This design was run with a modified .lib file in place of the original IHP SG13G2 PDK's. Gate delays, capacitances and power were changed (see the excerpt below), so these are not the results of the original IHP SG13G2. The PDK's .lef, .gds and wire RC files are unchanged.

<file path="src/rtl/bus_control_sequencer.sv">
// Hardwired fetch/decode/execute control-step sequencer for the single-bus datapath.
// Optional feature macro MEM_WAIT_EN: adds mem_ready and holds T1 until memory responds.
module bus_control_sequencer #(
  parameter int SEL_W     = 5,
  parameter int NONE_CODE = 31
) (
  input  logic             clock,
  input  logic             clear,
  input  logic             run,
  input  logic [31:0]      ir,
`ifdef MEM_WAIT_EN
  input  logic             mem_ready,
`endif
  output logic [SEL_W-1:0] src_sel,
  output logic             MARin,
  output logic             PCin,
  output logic             IncPC,
  output logic             Read,
  output logic             MDRin,
  output logic             IRin,
  output logic             Yin,
  output logic             Zin,
  output logic             HIin,
  output logic             LOin,
  output logic             Rin,
  output logic [3:0]       rin_sel,
  output logic [4:0]       alu_op,
  output logic             busy,
  output logic             err
);

  typedef enum logic [3:0] {
    S_IDLE, S_T0, S_T1, S_T2, S_T3, S_T4, S_T5, S_T6, S_ERR
  } state_t;

  typedef struct packed {
    logic [4:0] opcode;
    logic [3:0] ra;
    logic [3:0] rb;
    logic [3:0] rc;
  } fields_t;

  typedef struct packed {
    logic [SEL_W-1:0] src;
    logic             mar;
    logic             pcin;
    logic             incpc;
    logic             read;
    logic             mdrin;
    logic             irin;
    logic             yin;
    logic             zin;
    logic             hiin;
    logic             loin;
    logic             rin;
    logic [3:0]       rin_sel;
    logic [4:0]       alu_op;
    logic             busy;
    logic             err;
  } ctrl_t;

  localparam logic [SEL_W-1:0] SEL_NONE  = SEL_W'(NONE_CODE);
  localparam logic [SEL_W-1:0] SRC_ZHIGH = SEL_W'(18);
  localparam logic [SEL_W-1:0] SRC_ZLOW  = SEL_W'(19);
  localparam logic [SEL_W-1:0] SRC_PC    = SEL_W'(20);
  localparam logic [SEL_W-1:0] SRC_MDR   = SEL_W'(21);
  localparam logic [SEL_W-1:0] SRC_CSIGN = SEL_W'(23);
  localparam logic [4:0]       OP_ADD    = 5'h00;

  state_t  state_q, state_d;
  fields_t fields_q, fields_d;
  ctrl_t   ctrl_q, ctrl_d;

  // Low IR bits carry the immediate, which this block never inspects.
  logic unused_ir;
  assign unused_ir = ^ir[14:0];

  function automatic logic is_itype(input logic [4:0] op);
    return (op >= 5'h0C) && (op <= 5'h0E);
  endfunction

  function automatic logic is_muldiv(input logic [4:0] op);
    return (op == 5'h0F) || (op == 5'h10);
  endfunction

  function automatic logic is_legal(input logic [4:0] op);
    return (op <= 5'h0A) || is_itype(op) || is_muldiv(op);
  endfunction

  function automatic ctrl_t decode(input state_t s, input fields_t f);
    ctrl_t c;
    c      = '0;
    c.src  = SEL_NONE;
    c.busy = (s != S_IDLE) && (s != S_ERR);
    case (s)
      S_T0: begin
        c.src    = SRC_PC;
        c.mar    = 1'b1;
        c.incpc  = 1'b1;
        c.zin    = 1'b1;
        c.alu_op = OP_ADD;
      end
      S_T1: begin
        c.src   = SRC_ZLOW;
        c.pcin  = 1'b1;
        c.read  = 1'b1;
        c.mdrin = 1'b1;
      end
      S_T2: begin
        c.src  = SRC_MDR;
        c.irin = 1'b1;
      end
      S_T3: begin
        c.src = SEL_W'(f.rb);
        c.yin = is_legal(f.opcode);
      end
      S_T4: begin
        c.src    = is_itype(f.opcode) ? SRC_CSIGN : SEL_W'(f.rc);
        c.zin    = 1'b1;
        c.alu_op = f.opcode;
      end
      S_T5: begin
        c.src = SRC_ZLOW;
        if (is_muldiv(f.opcode)) begin
          c.loin = 1'b1;
        end else begin
          c.rin     = 1'b1;
          c.rin_sel = f.ra;
        end
      end
      S_T6: begin
        c.src  = SRC_ZHIGH;
        c.hiin = 1'b1;
      end
      S_ERR:   c.err = 1'b1;
      default: ;
    endcase
    return c;
  endfunction

  always_comb begin
    // NOTE: every combinational output gets a default first so no path leaves it unassigned (no latch).
    state_d  = state_q;
    fields_d = fields_q;
    case (state_q)
      S_IDLE: if (run) state_d = S_T0;
      S_T0:   state_d = S_T1;
`ifdef MEM_WAIT_EN
      S_T1:   if (mem_ready) state_d = S_T2;
`else
      S_T1:   state_d = S_T2;
`endif
      S_T2: begin
        state_d  = S_T3;
        fields_d = '{opcode: ir[31:27], ra: ir[26:23], rb: ir[22:19], rc: ir[18:15]};
      end
      S_T3:   state_d = is_legal(fields_q.opcode) ? S_T4 : S_ERR;
      S_T4:   state_d = S_T5;
      S_T5: begin
        if (is_muldiv(fields_q.opcode)) state_d = S_T6;
        else                            state_d = run ? S_T0 : S_IDLE;
      end
      S_T6:   state_d = run ? S_T0 : S_IDLE;
      S_ERR:  state_d = S_ERR;
      default: state_d = S_IDLE;
    endcase
    // Outputs are decoded from the state being entered, so they are registered yet Moore.
    ctrl_d = decode(state_d, fields_d);
  end

  always_ff @(posedge clock or posedge clear) begin
    // NOTE: sequential state uses non-blocking assignments so every register samples pre-edge values.
    if (clear) begin
      state_q  <= S_IDLE;
      fields_q <= '0;
      ctrl_q   <= decode(S_IDLE, '0);
    end else begin
      state_q  <= state_d;
      fields_q <= fields_d;
      ctrl_q   <= ctrl_d;
    end
  end

  assign src_sel = ctrl_q.src;
  assign MARin   = ctrl_q.mar;
  assign IncPC   = ctrl_q.incpc;
  assign Read    = ctrl_q.read;
  assign MDRin   = ctrl_q.mdrin;
  assign IRin    = ctrl_q.irin;
  assign Yin     = ctrl_q.yin;
  assign Zin     = ctrl_q.zin;
  assign HIin    = ctrl_q.hiin;
  assign LOin    = ctrl_q.loin;
  assign Rin     = ctrl_q.rin;
  assign rin_sel = ctrl_q.rin_sel;
  assign alu_op  = ctrl_q.alu_op;
  assign busy    = ctrl_q.busy;
  assign err     = ctrl_q.err;

`ifdef MEM_WAIT_EN
  // PC may only update once, in the T1 cycle where the memory read completes.
  assign PCin = ctrl_q.pcin & mem_ready;
`else
  assign PCin = ctrl_q.pcin;
`endif

endmodule

</file>
<file path="config.mk">
export PLATFORM = ihp-sg13g2
export DESIGN_NAME = bus_control_sequencer
export DESIGN_NICKNAME = d
export VERILOG_FILES = /design/src/rtl/bus_control_sequencer.sv
export SDC_FILE = /design/constraint.sdc
export NUM_CORES = 1
export LEC_CHECK = 0
export BUFFER_PORTS_ARGS = -buffer_cell sg13g2_buf_2
export CAP_MARGIN = 20
export CORE_ASPECT_RATIO = 1.4
export CORE_MARGIN = 20
export CORE_UTILIZATION = 46
export CTS_CLUSTER_DIAMETER = 120
export DETAILED_ROUTE_END_ITERATION = 8
export LIB_FILES = /design/modified/sg13g2_stdcell_typ_1p20V_25C.lib
export PLACE_DENSITY = 0.81
export SLEW_MARGIN = 5
export SYNTH_ARGS = -nofsm -noshare
export SYNTH_HDL_FRONTEND = slang
export SYNTH_SLANG_ARGS = --single-unit
</file>
<file path="constraint.sdc">
create_clock -name clock -period 0.9 [get_ports clock]
set_clock_uncertainty 0.05 [all_clocks]
set_input_delay 0 -clock clock [delete_from_list [all_inputs] [get_ports clock]]
set_output_delay 0 -clock clock [all_outputs]
set_load 0.03 [all_outputs]
</file>
<file path="ihp-sg13g2_excerpts/config.mk">
# From ihp-sg13g2/config.mk (excerpt)
# The design's config.mk overrides what is set with ?=.
export DONT_USE_CELLS += \
sg13g2_lgcp_1 \
sg13g2_sighold \
sg13g2_slgcp_1 \
sg13g2_dfrbp_2
export CORE_MARGIN ?= 17.5
export PLACE_DENSITY ?= 0.65
export MIN_ROUTING_LAYER    ?= Metal2
export MAX_ROUTING_LAYER    ?= Metal5
</file>
<file path="ihp-sg13g2_excerpts/tech.lef">
# From ihp-sg13g2/lef/sg13g2_tech.lef (excerpt)
LAYER Metal1
  TYPE ROUTING ;
  DIRECTION HORIZONTAL ;
  PITCH 0.42 ;
  WIDTH 0.16 ;
END Metal1
LAYER Metal2
  TYPE ROUTING ;
  DIRECTION VERTICAL ;
  PITCH 0.48 ;
  WIDTH 0.20 ;
END Metal2
LAYER Metal3
  TYPE ROUTING ;
  DIRECTION HORIZONTAL ;
  PITCH 0.42 ;
  WIDTH 0.20 ;
END Metal3
LAYER Metal4
  TYPE ROUTING ;
  DIRECTION VERTICAL ;
  PITCH 0.48 ;
  WIDTH 0.20 ;
END Metal4
LAYER Metal5
  TYPE ROUTING ;
  DIRECTION HORIZONTAL ;
  PITCH 0.42 ;
  WIDTH 0.20 ;
END Metal5
# From ihp-sg13g2/lef/sg13g2_stdcell.lef (excerpt)
SITE CoreSite
  CLASS CORE ;
  SIZE 0.48 BY 3.78 ;
END CoreSite
</file>
<file path="ihp-sg13g2_excerpts/setRC.tcl">
# From ihp-sg13g2/setRC.tcl (excerpt)
# kohm/um and pF/um, for estimates until the routed wires are extracted.
set_layer_rc -layer Metal2 -resistance 2.53519E-03 -capacitance 1.69121E-04
set_layer_rc -layer Metal3 -resistance 1.54329E-03 -capacitance 1.82832E-04
set_layer_rc -layer Metal4 -resistance 6.31424E-04 -capacitance 1.66454E-04
set_layer_rc -layer Metal5 -resistance 6.84051E-04 -capacitance 8.57431E-05
set_wire_rc -signal -resistance 2.07259E-03 -capacitance 1.73072E-04
set_wire_rc -clock -resistance 2.48603E-03 -capacitance 1.44812E-04
</file>
<file path="ihp-sg13g2_excerpts/modified/cells.lib">
/* modified .lib: these are not the original PDK's values */
/* Excerpt of the modified library that the flow read. It holds, for a selection of cell families,
   the type with the most instances after synthesis of the first run. It also covers part of the
   worst setup path after synthesis of the first run. Delay tables are given for some arcs of that
   path, cut to the rows and columns near its slews and loads. Where several tables fit an arc's
   edges, the slowest sets its delay; tables that set no delay on this path are left out. Further
   tables are examples, with their first few index points only. Other cells, attributes and tables
   are omitted. */
/* /design/modified/sg13g2_stdcell_typ_1p20V_25C.lib (modified) */
library (sg13g2_stdcell_typ_1p20V_25C) {
  delay_model : table_lookup;
  capacitive_load_unit (1,pf);
  leakage_power_unit : "1pW";
  time_unit : "1ns";
  voltage_unit : "1V";
  input_threshold_pct_fall : 50;
  input_threshold_pct_rise : 50;
  nom_voltage : 1.2;
  output_threshold_pct_fall : 50;
  output_threshold_pct_rise : 50;
  slew_lower_threshold_pct_fall : 20;
  slew_lower_threshold_pct_rise : 20;
  slew_upper_threshold_pct_fall : 80;
  slew_upper_threshold_pct_rise : 80;
  power_lut_template (POWER_7x7ds1) {
    variable_1 : input_transition_time;
    variable_2 : total_output_net_capacitance;
  }
  lu_table_template (TIMING_DELAY_7x7ds1) {
    variable_1 : input_net_transition;
    variable_2 : total_output_net_capacitance;
  }
  power_lut_template (passive_POWER_7x1ds1) {
    variable_1 : input_transition_time;
  }
  cell (sg13g2_a21oi_1) {
    area : 9.072;
    cell_leakage_power : 75.5548;
    pin (Y) {
      direction : "output";
      function : "!((A1*A2)+B1)";
      timing () {
        related_pin : "A1";
        timing_sense : negative_unate;
        timing_type : combinational;
        cell_rise (TIMING_DELAY_7x7ds1) {
          index_1 ("0.0186, 0.0966, 0.174");
          index_2 ("0.001, 0.0234");
          values ( \
            "0.0290843, 0.110796", \
            "0.0450416, 0.13092", \
            "0.0537767, 0.14784" \
          );
        }
      }
    }
    pin (A1) {
      direction : "input";
      capacitance : 0.0020796;
    }
    pin (A2) {
      direction : "input";
      capacitance : 0.00210415;
    }
    pin (B1) {
      direction : "input";
      capacitance : 0.00198602;
    }
  }
  cell (sg13g2_and2_1) {
    area : 9.072;
    cell_leakage_power : 85.3182;
    pin (X) {
      direction : "output";
      function : "(A*B)";
    }
    pin (A) {
      direction : "input";
      capacitance : 0.0021866;
    }
    pin (B) {
      direction : "input";
      capacitance : 0.00218106;
    }
  }
  cell (sg13g2_and3_1) {
    area : 12.7008;
    pin (X) {
      direction : "output";
      function : "(A*B*C)";
      timing () {
        related_pin : "C";
        timing_sense : positive_unate;
        timing_type : combinational;
        cell_rise (TIMING_DELAY_7x7ds1) {
          index_1 ("0.0186, 0.0966");
          index_2 ("0.001, 0.0234, 0.039");
          values ( \
            "0.103996, 0.180107, 0.224654", \
            "0.13332, 0.210091, 0.254539" \
          );
        }
      }
    }
    pin (A) {
      direction : "input";
      capacitance : 0.00218072;
    }
    pin (B) {
      direction : "input";
      capacitance : 0.00216239;
    }
    pin (C) {
      direction : "input";
      capacitance : 0.00216933;
    }
  }
  cell (sg13g2_buf_1) {
    area : 7.2576;
    cell_leakage_power : 70.6029;
    pin (X) {
      direction : "output";
      function : "A";
    }
    pin (A) {
      direction : "input";
      capacitance : 0.00162964;
    }
  }
  cell (sg13g2_buf_8) {
    area : 23.5872;
    pin (X) {
      direction : "output";
      function : "A";
      timing () {
        related_pin : "A";
        timing_sense : positive_unate;
        timing_type : combinational;
        cell_rise (TIMING_DELAY_7x7ds1) {
          index_1 ("0.0186, 0.0966");
          index_2 ("0.001, 0.1872, 0.312");
          values ( \
            "0.0363158, 0.0836622, 0.112176", \
            "0.060891, 0.109002, 0.137418" \
          );
        }
      }
    }
    pin (A) {
      direction : "input";
      capacitance : 0.00616736;
    }
  }
  cell (sg13g2_dfrbpq_1) {
    area : 48.9888;
    cell_leakage_power : 347.151;
    pin (Q) {
      direction : "output";
      function : "IQ";
      timing () {
        related_pin : "CLK";
        timing_sense : non_unate;
        timing_type : rising_edge;
        cell_fall (TIMING_DELAY_7x7ds1) {
          index_1 ("0.0186, 0.0966, 0.174");
          index_2 ("0.0234, 0.039, 0.0648, 0.108");
          values ( \
            "0.154747, 0.180361, 0.222636, 0.293375", \
            "0.182671, 0.208386, 0.250639, 0.321267", \
            "0.201359, 0.227046, 0.269285, 0.339911" \
          );
        }
      }
    }
    pin (CLK) {
      direction : "input";
      capacitance : 0.0025758;
      internal_power () {
        rise_power (passive_POWER_7x1ds1) {
          index_1 ("0.0186, 0.0966");
          values ( \
            "0.00972118, 0.00938124" \
          );
        }
      }
    }
    pin (D) {
      direction : "input";
      capacitance : 0.00132025;
    }
    pin (RESET_B) {
      direction : "input";
      capacitance : 0.00473059;
    }
    ff (IQ,IQN) {
      clear : "RESET_B'";
      clocked_on : "CLK";
      next_state : "D";
    }
  }
  cell (sg13g2_inv_1) {
    area : 5.4432;
    cell_leakage_power : 47.8824;
    pin (Y) {
      direction : "output";
      function : "!(A)";
      timing () {
        related_pin : "A";
        timing_sense : negative_unate;
        timing_type : combinational;
        cell_rise (TIMING_DELAY_7x7ds1) {
          index_1 ("0.0186, 0.0966");
          index_2 ("0.001, 0.0234, 0.039");
          values ( \
            "0.0193308, 0.0798031, 0.120449", \
            "0.0374434, 0.119736, 0.162001" \
          );
        }
      }
    }
    pin (A) {
      direction : "input";
      capacitance : 0.00246601;
    }
  }
  cell (sg13g2_mux2_1) {
    area : 18.144;
    cell_leakage_power : 189.681;
    pin (X) {
      direction : "output";
      function : "(!S*A0)+(S*A1)";
      internal_power () {
        related_pin : "S";
        rise_power (POWER_7x7ds1) {
          index_1 ("0.0186, 0.0966, 0.174");
          index_2 ("0.001, 0.0234");
          values ( \
            "0.00744295, 0.00775504", \
            "0.00736805, 0.00766432", \
            "0.00734247, 0.00758068" \
          );
        }
      }
    }
    pin (A0) {
      direction : "input";
      capacitance : 0.00208541;
    }
    pin (A1) {
      direction : "input";
      capacitance : 0.00216346;
    }
    pin (S) {
      direction : "input";
      capacitance : 0.00378773;
    }
  }
  cell (sg13g2_mux2_2) {
    area : 19.9584;
    pin (X) {
      direction : "output";
      function : "(!S*A0)+(S*A1)";
      timing () {
        related_pin : "S";
        timing_sense : negative_unate;
        timing_type : combinational;
        when : "(A0 * !A1)";
        cell_fall (TIMING_DELAY_7x7ds1) {
          index_1 ("0.0186, 0.0966, 0.174");
          index_2 ("0.001, 0.0468");
          values ( \
            "0.123169, 0.183687", \
            "0.148854, 0.209566", \
            "0.16526, 0.225823" \
          );
        }
      }
    }
    pin (A0) {
      direction : "input";
      capacitance : 0.00207906;
    }
    pin (A1) {
      direction : "input";
      capacitance : 0.00215645;
    }
    pin (S) {
      direction : "input";
      capacitance : 0.00378164;
    }
  }
  cell (sg13g2_nand2_1) {
    area : 7.2576;
    cell_leakage_power : 39.8103;
    pin (Y) {
      direction : "output";
      function : "!(A*B)";
    }
    pin (A) {
      direction : "input";
      capacitance : 0.00242418;
    }
    pin (B) {
      direction : "input";
      capacitance : 0.00250162;
    }
  }
  cell (sg13g2_nand3_1) {
    area : 9.072;
    pin (Y) {
      direction : "output";
      function : "!(A*B*C)";
      timing () {
        related_pin : "B";
        timing_sense : negative_unate;
        timing_type : combinational;
        cell_fall (TIMING_DELAY_7x7ds1) {
          index_1 ("0.0186, 0.0966");
          index_2 ("0.001, 0.0234, 0.039");
          values ( \
            "0.05758, 0.203734, 0.304176", \
            "0.085645, 0.24091, 0.341858" \
          );
        }
      }
    }
    pin (A) {
      direction : "input";
      capacitance : 0.00241901;
    }
    pin (B) {
      direction : "input";
      capacitance : 0.00252797;
    }
    pin (C) {
      direction : "input";
      capacitance : 0.0025025;
    }
  }
  cell (sg13g2_nor2_2) {
    area : 10.8864;
    pin (Y) {
      direction : "output";
      function : "!(A+B)";
      timing () {
        related_pin : "B";
        timing_sense : negative_unate;
        timing_type : combinational;
        cell_rise (TIMING_DELAY_7x7ds1) {
          index_1 ("0.0186, 0.0966");
          index_2 ("0.001, 0.0234");
          values ( \
            "0.0245381, 0.0784606", \
            "0.0407521, 0.105261" \
          );
        }
      }
    }
    pin (A) {
      direction : "input";
      capacitance : 0.00487479;
    }
    pin (B) {
      direction : "input";
      capacitance : 0.00470763;
    }
  }
  cell (sg13g2_nor2b_1) {
    area : 9.072;
    cell_leakage_power : 89.878;
    pin (Y) {
      direction : "output";
      function : "!(A+!B_N)";
      internal_power () {
        related_pin : "B_N";
        rise_power (POWER_7x7ds1) {
          index_1 ("0.0186, 0.0966");
          index_2 ("0.001, 0.0234, 0.039");
          values ( \
            "0.00296877, 0.00308258, 0.00307445", \
            "0.00290098, 0.00304665, 0.00311039" \
          );
        }
      }
    }
    pin (A) {
      direction : "input";
      capacitance : 0.00245572;
    }
    pin (B_N) {
      direction : "input";
      capacitance : 0.00190338;
    }
  }
  cell (sg13g2_o21ai_1) {
    area : 9.072;
    cell_leakage_power : 98.7792;
    pin (Y) {
      direction : "output";
      function : "!((A1+A2)*B1)";
      timing () {
        related_pin : "A1";
        timing_sense : negative_unate;
        timing_type : combinational;
        cell_rise (TIMING_DELAY_7x7ds1) {
          index_1 ("0.0186, 0.0966");
          index_2 ("0.001, 0.0234");
          values ( \
            "0.0494627, 0.165484", \
            "0.0705577, 0.189464" \
          );
        }
      }
    }
    pin (A1) {
      direction : "input";
      capacitance : 0.0032704;
    }
    pin (A2) {
      direction : "input";
      capacitance : 0.00324038;
    }
    pin (B1) {
      direction : "input";
      capacitance : 0.00311334;
    }
  }
  cell (sg13g2_or3_1) {
    area : 12.7008;
    cell_leakage_power : 96.3192;
    pin (X) {
      direction : "output";
      function : "(A+B+C)";
      timing () {
        related_pin : "A";
        timing_sense : positive_unate;
        timing_type : combinational;
        cell_rise (TIMING_DELAY_7x7ds1) {
          index_1 ("0.0186, 0.0966, 0.174");
          index_2 ("0.001, 0.0234");
          values ( \
            "0.0632653, 0.129553", \
            "0.103333, 0.170007", \
            "0.130574, 0.198319" \
          );
        }
      }
    }
    pin (A) {
      direction : "input";
      capacitance : 0.00194567;
    }
    pin (B) {
      direction : "input";
      capacitance : 0.00189572;
    }
    pin (C) {
      direction : "input";
      capacitance : 0.00180231;
    }
  }
  cell (sg13g2_xor2_1) {
    area : 14.5152;
    cell_leakage_power : 190.362;
    pin (X) {
      direction : "output";
      function : "(A^B)";
      timing () {
        related_pin : "A";
        timing_sense : non_unate;
        timing_type : combinational;
        cell_rise (TIMING_DELAY_7x7ds1) {
          index_1 ("0.0186, 0.0966, 0.174");
          index_2 ("0.001, 0.0234, 0.039");
          values ( \
            "0.0499173, 0.162067, 0.238878", \
            "0.0742387, 0.190202, 0.267263", \
            "0.0891225, 0.213886, 0.291592" \
          );
        }
      }
    }
    pin (A) {
      direction : "input";
      capacitance : 0.00430895;
    }
    pin (B) {
      direction : "input";
      capacitance : 0.00385171;
    }
  }
}
</file>
(results with the modified .lib)
Cells and area after synthesis of the first run, for the excerpt's cell types
{"lib_cell": "dfrbpq_1", "n": 40, "total_area_um2": 1959.6}
{"lib_cell": "inv_1", "n": 16, "total_area_um2": 87.1}
{"lib_cell": "mux2_1", "n": 11, "total_area_um2": 199.6}
{"lib_cell": "nor2b_1", "n": 11, "total_area_um2": 99.8}
{"lib_cell": "nand2_1", "n": 11, "total_area_um2": 79.8}
{"lib_cell": "and2_1", "n": 9, "total_area_um2": 81.6}
{"lib_cell": "buf_1", "n": 9, "total_area_um2": 65.3}
{"lib_cell": "a21oi_1", "n": 8, "total_area_um2": 72.6}
{"lib_cell": "and3_1", "n": 4, "total_area_um2": 50.8}
{"lib_cell": "o21ai_1", "n": 4, "total_area_um2": 36.3}
{"lib_cell": "mux2_2", "n": 3, "total_area_um2": 59.9}
{"lib_cell": "or3_1", "n": 3, "total_area_um2": 38.1}
{"lib_cell": "nand3_1", "n": 3, "total_area_um2": 27.2}
{"lib_cell": "buf_8", "n": 1, "total_area_um2": 23.6}
{"lib_cell": "xor2_1", "n": 1, "total_area_um2": 14.5}
{"lib_cell": "nor2_2", "n": 1, "total_area_um2": 10.9}
{"lib_cell": "types not in the excerpt (12)", "n": 43, "total_area_um2": 468.0}
{"lib_cell": "total", "n": 178, "total_area_um2": 3374.7}

Cell delays on the worst setup path before layout of the first run
Ideal clock, no wire load.
{"block": "synth_path_start", "kind": "register -> register", "launch_clock_arrival_ns": 0.0000}
{"lib_cell": "dfrbpq_1", "arc": "CLK->Q", "edges": "rise->fall", "input_transition_ns": 0.0000, "load_pF": 0.0421, "cell_delay_ns": 0.1787, "out_arrival_ns": 0.1787}
{"lib_cell": "buf_16", "arc": "A->X", "edges": "fall->fall", "input_transition_ns": 0.0993, "load_pF": 0.0244, "cell_delay_ns": 0.0684, "out_arrival_ns": 0.2471}
{"lib_cell": "nor2_2", "arc": "B->Y", "edges": "fall->rise", "input_transition_ns": 0.0152, "load_pF": 0.0070, "cell_delay_ns": 0.0383, "out_arrival_ns": 0.2854}
{"lib_cell": "and3_1", "arc": "C->X", "edges": "rise->rise", "input_transition_ns": 0.0375, "load_pF": 0.0063, "cell_delay_ns": 0.1290, "out_arrival_ns": 0.4144}
{"lib_cell": "buf_8", "arc": "A->X", "edges": "rise->rise", "input_transition_ns": 0.0451, "load_pF": 0.0310, "cell_delay_ns": 0.0523, "out_arrival_ns": 0.4668}
{"lib_cell": "mux2_2", "arc": "S->X", "edges": "rise->fall", "input_transition_ns": 0.0195, "load_pF": 0.0121, "cell_delay_ns": 0.1381, "out_arrival_ns": 0.6049}
{"lib_cell": "nand4_1", "arc": "B->Y", "edges": "fall->rise", "input_transition_ns": 0.0385, "load_pF": 0.0051, "cell_delay_ns": 0.0549, "out_arrival_ns": 0.6597}
{"lib_cell": "nand3_1", "arc": "B->Y", "edges": "rise->fall", "input_transition_ns": 0.0501, "load_pF": 0.0120, "cell_delay_ns": 0.1425, "out_arrival_ns": 0.8022}
{"lib_cell": "nor2b_1", "arc": "A->Y", "edges": "fall->rise", "input_transition_ns": 0.1344, "load_pF": 0.0013, "cell_delay_ns": 0.0525, "out_arrival_ns": 0.8547}
{"block": "synth_path_end", "arrival_time_ns": 0.8547, "required_time_ns": 0.7592, "slack_ns": -0.0955}

(results with the modified .lib)
==> impl_metrics.py, run 1 <==
metrics = {
    "yosys": {
        "synth.net_count": 213,
        "synth_warnings": 1,
        "ys_ff_latch": 40,
        "yosys-top-cells-area": "dfrbpq_1 58%, mux2_1 5.9%, nor2b_1 3.0%, nor3_1 3.0%, inv_1 2.6%",
        "synth_area_per_cell_um2": 19.0,
        "ys_types": 28,
        "synth_top_area_cell": "dfrbpq_1",
        "yosysTopAreaCellShare_pct": 58.1,
        "ys_seq_area_share_pct": 58.1,
        "syn_inst": 178,
        "synth_area_um2": 3370,
    },
    "clock_network": {
        "clk_latency_ns": 0.13,
        "root_buffer": "buf_4",
        "clkSlewWorstSetupHoldPaths_ns": 0.03,
        "cts_sinks": 40,
        "numCtsBuffers": 9,
        "cts_max_path_buffers": 2,
        "cts_tree": "built",
        "htree_levels": 3,
    },
    "global_routing": {
        "grt_max_degree": 9,
        "grt_pass1_wl_mm": 9.93,
        "grt_pass1_vias": 1543,
        "antenna_found_initial": 0,
        "grt_use_total_pct": 5.87,
        "grt-ovfl-total": 0,
    },
    "critical_path": {
        "cp-endpoint": "rin_sel[2]",
        "r2r_slack_ns": -0.02,
        "end_kind": "flop",
        "slowest_stage": "dfrbpq_2",
        "cpPeakStageDelay_ns": 0.13,
        "crit_start": "state_q[3]",
        "crit_path_start_kind": "flop",
        "arrival_ns": 0.91,
        "path_max_fanout": 6,
        "critPathKind": "flop to flop",
        "r2r_start": "state_q[3]",
        "r2r_end": "rin_sel[2]",
        "worst_ep_required_time_ns": 0.89,
        "rr_worst_depth": 9,
        "cp_cell_sequence": "nor2_2 > and3_1 > buf_2 > buf_1 > o21ai_1 > o21ai_1 > nand3_1 > buf_2 > nor2b_2",
    },
    "sta": {
        "fmax_mhz": 1080,
        "final.setup.tns_ns": -0.0770,
        "period_needed_ns": 0.923,
        "rsz0062_at_grt": "yes",
        "post-route-period-util_pct": 103,
        "slew_headroom_pct": 93.8,
        "tightest_slew_ns": 0.154,
        "worst_slack_ns": -0.0225,
        "setup_viol": 5,
        "hold_violations": 0,
        "slew_viol_final": 0,
        "drv_fanout": 0,
    },
    "layout": {
        "num_antenna_cells": 0,
        "final_cells": 292,
        "syn_to_final_growth_pct": 33.1,
        "design_area_um2": 4490,
        "drive_gt1_share_pct": 28.1,
        "mostFrequentLayoutCells": "54 x buf_2, 50 x buf_1, 37 x dfrbpq_1, 15 x inv_1, 14 x dlygate4sd3_1",
        "fill_cells": 354,
        "layout_commonest_cell": "buf_2",
        "final_nets": 322,
    },
    "placement": {
        "place_area_um2": 3960,
        "port_buffers": 46,
        "dp_hpwl_mm": 4.92,
        "gp_congestion": 0.489,
        "dp_cells": 254,
    },
    "status": {
        "violations": "setup timing",
        "status": "complete, but fails checks",
    },
    "detailed_routing": {
        "drt-metal2-wl_mm": 3.94,
        "drc": 0,
        "drt_wl_total_mm": 6.63,
        "via_count": 1581,
        "ant_nets": 0,
        "wire_per_inst_um": 22.7,
        "wl_metal3_mm": 2.49,
        "via_per_inst": 5.41,
        "drtPass1Iterations": 4,
        "drt-initial-drc-count": 111,
        "wl_metal4_um": 205,
    },
    "run": {
        "drv_cap": 0,
    },
    "power": {
        "leakage_nw": 135,
        "pwr_density_cell_nw_per_um2": 1350,
        "peakVddDrop_uv": 8910,
    },
    "floorplanning": {
        "start_util_pct": 47.7,
        "rows": 26,
        "core_um2": 7080,
        "taps": 0,
        "die_y_um": 141,
        "dieWidth_um": 112,
        "pin_count": 62,
        "dieArea_um2": 15900,
    },
    "hold_path": {
        "min_path_type": "input pin to flop",
        "hp-start": "run",
    },
}
critical path: cells and delay by family, from the launching register on:
kind | cells | cell delay [ns]
AOI/OAI and AO/OA | 2 | 0.11
buffers and inverters | 3 | 0.23
DFF | 1 | 0.13
and+or+nand+nor | 4 | 0.31
cell usage after synthesis:
master     n
nand3b_1   2
a221oi_1   4
nand2b_1   2
nand3_1    3
nor4_1     2
and3_1     4
buf_8      1
a21o_1     4
a21oi_1    8
nor2_1    10
nor2_2     1
o21ai_1    4
xor2_1     1
mux2_1    11
mux2_2     3
dfrbpq_1  40
nor3_1    11
buf_2      2
buf_16     1
and4_1     1
and2_1     9
inv_1     16
nand2_1   11
buf_1      9
or3_1      3
nand4_1    2
a22oi_1    2
nor2b_1   11
layer usage:
| layer | vias to the layer above | GRT usage (%) | share of wire (%) |
|---|---|---|---|
| Metal5 | - | 0 | 0 |
| Metal4 | 0 | 0 | 3.1 |
| Metal3 | 40 | 7.64 | 38 |
| Metal2 | 687 | 17.1 | 59 |
| Metal1 | 854 | - | - |
sequential cells by signal, summed over array words and instances (netlist names):
register and flops:
Rin 1, Yin 1, IncPC 1, alu_op 5, busy 1, LOin 1, IRin 1, src_sel 5
rin_sel 4, MDRin 1, Zin 1, HIin 1, state_q 4, fields_q 13
cell families (layout without fill, tap and decap cells):
group	after synthesis	in the layout	share of synthesized area [%]
AOI/OAI and AO/OA	22	22	7.09
and+or+nand+nor	72	72	19.6
DFF	40	40	58.1
muxes	14	14	7.69
xor gates and xnor gates	1	1	0.430
buffers and inverters	29	143	7.10
how the worst min path moves through the flow:
stage / end / depth (start not counted)
2_1_floorplan: src_sel[2] / 1
3_3_place_gp: src_sel[2] / 2
3_5_place_dp: src_sel[2] / 2
4_1_cts: src_sel[1] / 4
5_1_grt: IncPC / 4
6_report: IncPC / 4
power by group:
| part | switching, mW | internal, mW | total, mW |
|---|---|---|---|
| sequential | 0.165 | 2.92 | 3.09 |
| combinational | 1.24 | 1.03 | 2.28 |
| clock | 0.363 | 0.323 | 0.686 |
cell type report:
cell class | instances | area [µm²] | share of cell area [%]
clock buffers | 16 | 181 | 4.04
multi-input cells | 109 | 1220 | 27.3
inverters | 16 | 88.9 | 1.98
flip-flops and latches | 40 | 1970 | 43.8
repair buffers | 111 | 1030 | 22.9
per-stage QoR:
step / total power, mW / util, % / hold slack [ns] / setup WS [ns]
6_report: 6.05 / 63.5 / 0.0394 / -0.0225
3_5_place_dp: 5.18 / 56.0 / 0.0421 / -0.0249
5_1_grt: 6.42 / 63.5 / 0.0399 / -0.0818
3_3_place_gp: 5.12 / 56.0 / 0.0417 / -0.00661
4_1_cts: 5.96 / 62.3 / 0.0311 / -0.00842
2_1_floorplan: 4.54 / - / 0.00228 / -0.0376
repair_timing:
| item | CTS | global route |
|---|---|---|
| endpoints found under the hold margin | 14 | 0 |
| hold buffers | 14 | 0 |
| pin swaps | 3 | 8 |
| setup buffers | 3 | 9 |
| setup endpoints to repair | 11 | 15 |
| gates resized for setup | 7 | 11 |
No activity file was read; power rests on OpenSTA's default activity.
==> run 2, diff against run 1 <==
- CORE_UTILIZATION: 46 -> 51
- PLACE_DENSITY: 0.81 -> 0.85
- clock period: 0.9 -> 0.98 ns (I/O delays scaled with it)
(results with the modified .lib)
==> run 2 against run 1 <==
Combinational power down 20%. Final cell count down 8.2%. Power is 12% lower. Register-to-register slack gained 0.08 ns. First-iteration DRC count fell by 58%. Worst hold slack got worse by 0.015 ns. Routed wire length shrank 8.0%. The run now ends clean.
==> impl_metrics.py, run 2 (synthesized netlist as in run 1, its figures left out) <==
metrics = {
    "detailed_routing": {
        "wl_metal4_um": 52,
        "drc": 0,
        "via_per_inst": 5.47,
        "topRoutingLayerUsed": "Metal4",
        "drtPass1Iterations": 4,
        "ant_nets": 0,
        "wire_per_inst_um": 22.8,
        "drt-initial-drc-count": 47,
        "wl_metal3_mm": 2.35,
        "drt-metal2-wl_mm": 3.70,
        "drt_wl_total_mm": 6.10,
        "via_count": 1465,
    },
    "sta": {
        "final.setup.tns_ns": 0,
        "fmax_mhz": 1080,
        "drv_fanout": 0,
        "period_needed_ns": 0.926,
        "rsz0062_at_grt": "no",
        "tightest_slew_ns": 0.136,
        "hold_violations": 0,
        "slew_headroom_pct": 94.6,
        "slew_viol_final": 0,
        "post-route-period-util_pct": 94.5,
        "setup_viol": 0,
        "hold_ws_ns": 0.0242,
    },
    "floorplanning": {
        "dieArea_um2": 14800,
        "die_y_um": 136,
        "taps": 0,
        "core_um2": 6180,
        "pin_count": 62,
        "dieWidth_um": 109,
        "rows": 24,
        "start_util_pct": 54.6,
    },
    "critical_path": {
        "r2r_start": "state_q[3]",
        "critPathKind": "flop to flop",
        "cp_cell_sequence": "nor2_2 > and3_2 > mux2_2 > nand4_1 > nand3_1 > buf_1 > nor2b_1",
        "slowest_stage": "and3_2",
        "worstPathBufferInverterCount": 1,
        "r2r_slack_ns": 0.05,
        "crit_path_start_kind": "flop",
        "r2r_end": "rin_sel[2]",
        "rr_worst_depth": 7,
        "cp_top_family": "simple AND/OR/NAND/NOR gates",
        "worst_ep_required_time_ns": 0.98,
        "arrival_ns": 0.92,
        "cpPeakStageDelay_ns": 0.18,
        "path_max_fanout": 5,
        "end_kind": "flop",
    },
    "layout": {
        "final_nets": 298,
        "layout_commonest_cell": "buf_2",
        "design_area_um2": 4260,
        "fin_util_pct": 69.0,
        "mostFrequentLayoutCells": "47 x buf_2, 39 x dfrbpq_1, 33 x buf_1, 16 x inv_1, 14 x dlygate4sd3_1",
        "top_register": "fields_q",
        "syn_to_final_growth_pct": 26.3,
        "largest_reg_flops": 13,
        "num_antenna_cells": 0,
        "drive_gt1_share_pct": 23.9,
    },
    "hold_path": {
        "min_to": "alu_op[3]",
        "hold_depth": 4,
        "hp-start": "ir[30]",
        "min_path_type": "input pin to flop",
    },
    "clock_network": {
        "htree_levels": 3,
        "numCtsBuffers": 9,
        "clkSlewWorstSetupHoldPaths_ns": 0.03,
        "root_buffer": "buf_4",
        "cts_max_path_buffers": 2,
        "clk_latency_ns": 0.13,
        "cts_sinks": 40,
        "cts_tree": "built",
    },
    "global_routing": {
        "grt_use_total_pct": 6.00,
        "grt-ovfl-total": 0,
        "antenna_found_initial": 0,
        "grt_pass1_wl_mm": 9.34,
        "grt_pass1_vias": 1464,
        "grt_max_degree": 9,
    },
    "power": {
        "p_int_mw": 3.78,
        "pwr-share-seq_pct": 53.9,
        "switchingPower_mw": 1.54,
        "leakage_nw": 106,
        "pwr_density_cell_nw_per_um2": 1250,
        "peakVddDrop_uv": 8270,
        "netSwitchingFraction_pct": 28.9,
        "p_comb_share_pct": 34.2,
        "p_clk_share_pct": 11.8,
    },
    "run": {
        "drv_cap": 0,
    },
    "placement": {
        "dp_hpwl_mm": 4.78,
        "place_area_um2": 3840,
        "gp_congestion": 0.513,
        "port_buffers": 46,
    },
    "status": {
        "status": "completed",
    },
}
[run 2: cell types whose count changed in the layout (fill, tap and decap cells not counted), moves of 2 or more]
cell | before | now
buf_1 | 50 | 33
buf_2 | 54 | 47
nor2b_1 | 7 | 11
nor2b_2 | 4 | 0
nor3_1 | 8 | 11
nor3_2 | 3 | 0
dfrbpq_1 | 37 | 39
dfrbpq_2 | 3 | 1
[run 2: layout make-up]
class,count,area [µm²]
flip-flops and latches,40,1960
fillers,272,1920
inverters,16,87.1
clock buffers,16,181
repair buffers,87,844
multi-input cells,109,1190
[run 2: repair_timing]
action | in CTS | in global routing
endpoints found under the hold margin | 15 | 0
setup buffers | 0 | 0
endpoints found under the setup margin | 0 | 10
hold buffers | 14 | 0
resized for setup | 0 | 3
[run 2: worst min-delay path: cells and delay by family]
| family | cells | cell delay, ns |
|---|---|---|
| muxes | 1 | 0.08 |
| and+or+nand+nor | 1 | 0.03 |
| buffers and inverters | 2 | 0.06 |
[run 2: how the worst max path moves through the flow]
| stage | start | to | slack (ns) | cells past startpoint |
|---|---|---|---|---|
| 4_1_cts | state_q[3] | Yin | 0.03 | 6 |
| 3_3_place_gp | state_q[3] | Rin | 0.05 | 7 |
| 3_5_place_dp | state_q[3] | Yin | 0.04 | 6 |
| 6_report | state_q[3] | rin_sel[2] | 0.05 | 7 |
| 2_1_floorplan | state_q[3] | rin_sel[0] | 0.03 | 8 |
| 5_1_grt | state_q[3] | rin_sel[2] | 0.0003 | 7 |
[run 2: metrics by stage]
stage               worst slack (ns)  cells  power (mW)
global route                0.000319    268        5.61
floorplan                     0.0285    178        4.17
CTS                           0.0305    268        5.31
detailed placement            0.0429    238        4.65
global placement              0.0496    238        4.60
finish                        0.0537    268        5.32
[run 2: power by group through the flow]
| stage | Clock (mW) | Combinational [mW] | Sequential, mW |
|---|---|---|---|
| floorplan | 0 | 1.23 | 2.95 |
| global placement | 0 | 1.75 | 2.85 |
| detailed placement | 0 | 1.78 | 2.87 |
| CTS | 0.640 | 1.82 | 2.86 |
| global route | 0.699 | 2.01 | 2.90 |
| finish | 0.628 | 1.82 | 2.87 |
[run 2: routing by layer]
layer | GRT usage (%) | up-vias
Metal1 | - | 804
Metal2 | 17.8 | 645
Metal3 | 7.84 | 16
Metal4 | 0 | 0
Metal5 | 0 | -
==> run 3, diff against run 2 <==
--- a/config.mk
+++ b/config.mk
@@ -19,2 +19,3 @@
 export SYNTH_HDL_FRONTEND = slang
 export SYNTH_SLANG_ARGS = --single-unit
+export TNS_END_PERCENT = 10
==> constraint.sdc (replaced) <==
create_clock -name clock -period 0.98 [get_ports clock]
set_clock_uncertainty 0.05 [all_clocks]
set_input_delay 0.098 -clock clock [delete_from_list [all_inputs] [get_ports clock]]
set_output_delay 0.098 -clock clock [all_outputs]
set_load 0.03 [all_outputs]
(results with the modified .lib)
==> run 3 against run 2 <==
Sequential power about the same. Highest routed layer unchanged. Routed wire length down 0.75%. Die area unchanged. Largest power group unchanged. Worst hold slack got worse by 0.0098 ns.
==> impl_metrics.py, run 3 (synthesized netlist as in run 1, its figures left out) <==
metrics = {
    "detailed_routing": {
        "wire_per_inst_um": 23.1,
        "drtPass1Iterations": 4,
        "drt-metal2-wl_mm": 3.71,
        "ant_nets": 0,
        "drt_wl_total_mm": 6.05,
        "drc": 0,
        "wl_metal4_um": 81,
        "drt-initial-drc-count": 100,
        "via_count": 1429,
        "via_per_inst": 5.45,
        "wl_metal3_mm": 2.26,
    },
    "critical_path": {
        "end_kind": "flop",
        "arrival_ns": 0.93,
        "slowest_stage": "and3_2",
        "rr_worst_depth": 8,
        "path_max_fanout": 5,
        "cpPeakStageDelay_ns": 0.17,
        "worst_ep_required_time_ns": 0.97,
        "cp_cell_sequence": "nor2_2 > and3_2 > mux2_2 > nand4_1 > buf_1 > nand3_1 > buf_2 > nor2b_1",
        "crit_path_start_kind": "flop",
        "critPathKind": "flop to flop",
    },
    "floorplanning": {
        "dieArea_um2": 14800,
        "rows": 24,
        "taps": 0,
        "pin_count": 62,
        "core_um2": 6180,
        "die_y_um": 136,
        "start_util_pct": 54.6,
        "dieWidth_um": 109,
    },
    "clock_network": {
        "htree_levels": 3,
        "clkSlewWorstSetupHoldPaths_ns": 0.03,
        "clk_latency_ns": 0.13,
        "numCtsBuffers": 9,
        "cts_max_path_buffers": 2,
        "cts_sinks": 40,
        "cts_tree": "built",
        "root_buffer": "buf_4",
    },
    "power": {
        "pwr-share-seq_pct": 53.7,
        "p_int_mw": 3.79,
        "netSwitchingFraction_pct": 28.9,
        "switchingPower_mw": 1.54,
        "pwr_density_cell_nw_per_um2": 1300,
        "leakage_nw": 107,
        "p_comb_share_pct": 34.7,
        "peakVddDrop_uv": 11500,
        "p_clk_share_pct": 11.6,
    },
    "layout": {
        "multiInputGateArea_um2": 1180,
        "fill_cells": 307,
        "final_cells": 262,
        "mostFrequentLayoutCells": "50 x buf_2, 39 x dfrbpq_1, 37 x buf_1, 16 x inv_1",
        "layout_commonest_cell": "buf_2",
        "syn_to_final_growth_pct": 21.5,
        "seq_area_um2": 1960,
        "largest_reg_flops": 13,
        "final_nets": 292,
        "num_antenna_cells": 0,
        "design_area_um2": 4100,
        "top_register": "fields_q",
        "drive_gt1_share_pct": 25.6,
    },
    "sta": {
        "setup_viol": 0,
        "fmax_mhz": 1060,
        "slew_headroom_pct": 94.1,
        "slew_viol_final": 0,
        "drv_fanout": 0,
        "rsz0062_at_grt": "yes",
        "hold_violations": 0,
        "period_needed_ns": 0.940,
        "post-route-period-util_pct": 95.9,
        "tightest_slew_ns": 0.148,
        "final.setup.tns_ns": 0,
    },
    "placement": {
        "place_area_um2": 3840,
        "dp_cells": 238,
        "gp_congestion": 0.513,
        "dp_hpwl_mm": 4.89,
        "port_buffers": 46,
    },
    "status": {
        "status": "completed",
    },
    "global_routing": {
        "grt_pass1_vias": 1417,
        "antenna_found_initial": 0,
        "grt_max_degree": 9,
        "grt_pass1_wl_mm": 9.29,
        "grt-ovfl-total": 0,
        "grt_use_total_pct": 5.88,
    },
    "run": {
        "drv_cap": 0,
    },
    "hold_path": {
        "min_path_type": "input pin to flop",
        "hold_depth": 2,
    },
}
run 3: cell types whose count changed in the layout (fill, tap and decap cells not counted), sizes merged:
cell,previous run,this run
buf,89,96
dlygate4sd3,14,1
run 3: final timing paths:
path | from | end | slack [ns]
worst min register to register | state_q[3] | MDRin | 0.15
min in group asynchronous | clear | alu_op[3] | 0.18
worst min-delay path | ir[22] | src_sel[3] | 0.01
worst max register to register | state_q[3] | rin_sel[0] | 0.04
worst max-delay path | state_q[3] | rin_sel[0] | 0.04
max in group asynchronous | clear | alu_op[0] | 0.51
run 3: layout make-up:
cell class / count / area share [%]
sequential: 40 / 47.9
multi-input combinational: 109 / 28.8
timing repair buffer: 81 / 16.8
clock buffer: 16 / 4.43
inverter: 16 / 2.12
run 3: power groups by stage:
stage                     registers (mW)  logic (mW)  clock network, mW
final                               2.86        1.85              0.620
after global routing                2.90        2.04              0.695
after CTS                           2.86        1.81              0.632
after detailed placement            2.87        1.80                  0
after global placement              2.85        1.75                  0
after floorplan                     2.95        1.23                  0
run 3: per-layer routing:
metal	share of wire [%]	up-vias	GRT usage, %
Metal5	0	-	0
Metal4	1.3	0	0
Metal3	37	19	7.77
Metal2	61	616	17.3
Metal1	-	794	-
run 3: critical path, delay by kind of cell, from the launching register on:
family,cells,cell delay [ns]
buffers and inverters,2,0.12
DFF,1,0.14
and+or+nand+nor,5,0.38
muxes,1,0.16
run 3: per-stage QoR:
| stage | worst slack (ns) | power [mW] | hold WS, ns | util [%] |
|---|---|---|---|---|
| final | 0.0402 | 5.33 | 0.0144 | 66.3 |
| after global routing | -0.0176 | 5.64 | 0.000382 | 66.3 |
| after CTS | 0.000245 | 5.30 | 0.00555 | 65.1 |
| after detailed placement | -0.0149 | 4.67 | 0.139 | 62.1 |
| after global placement | 0.0382 | 4.60 | 0.138 | 62.1 |
| after floorplan | 0.0285 | 4.17 | 0.100 | - |
run 3: what timing repair did:
action                     in CTS  in global routing
setup endpoints to repair       5                 10
gates resized for setup         1                  3
hold buffers                    0                  1
cloned                          0                  0
setup buffers                   0                  7
pin swaps                       0                  4
hold endpoints to repair        0                  1
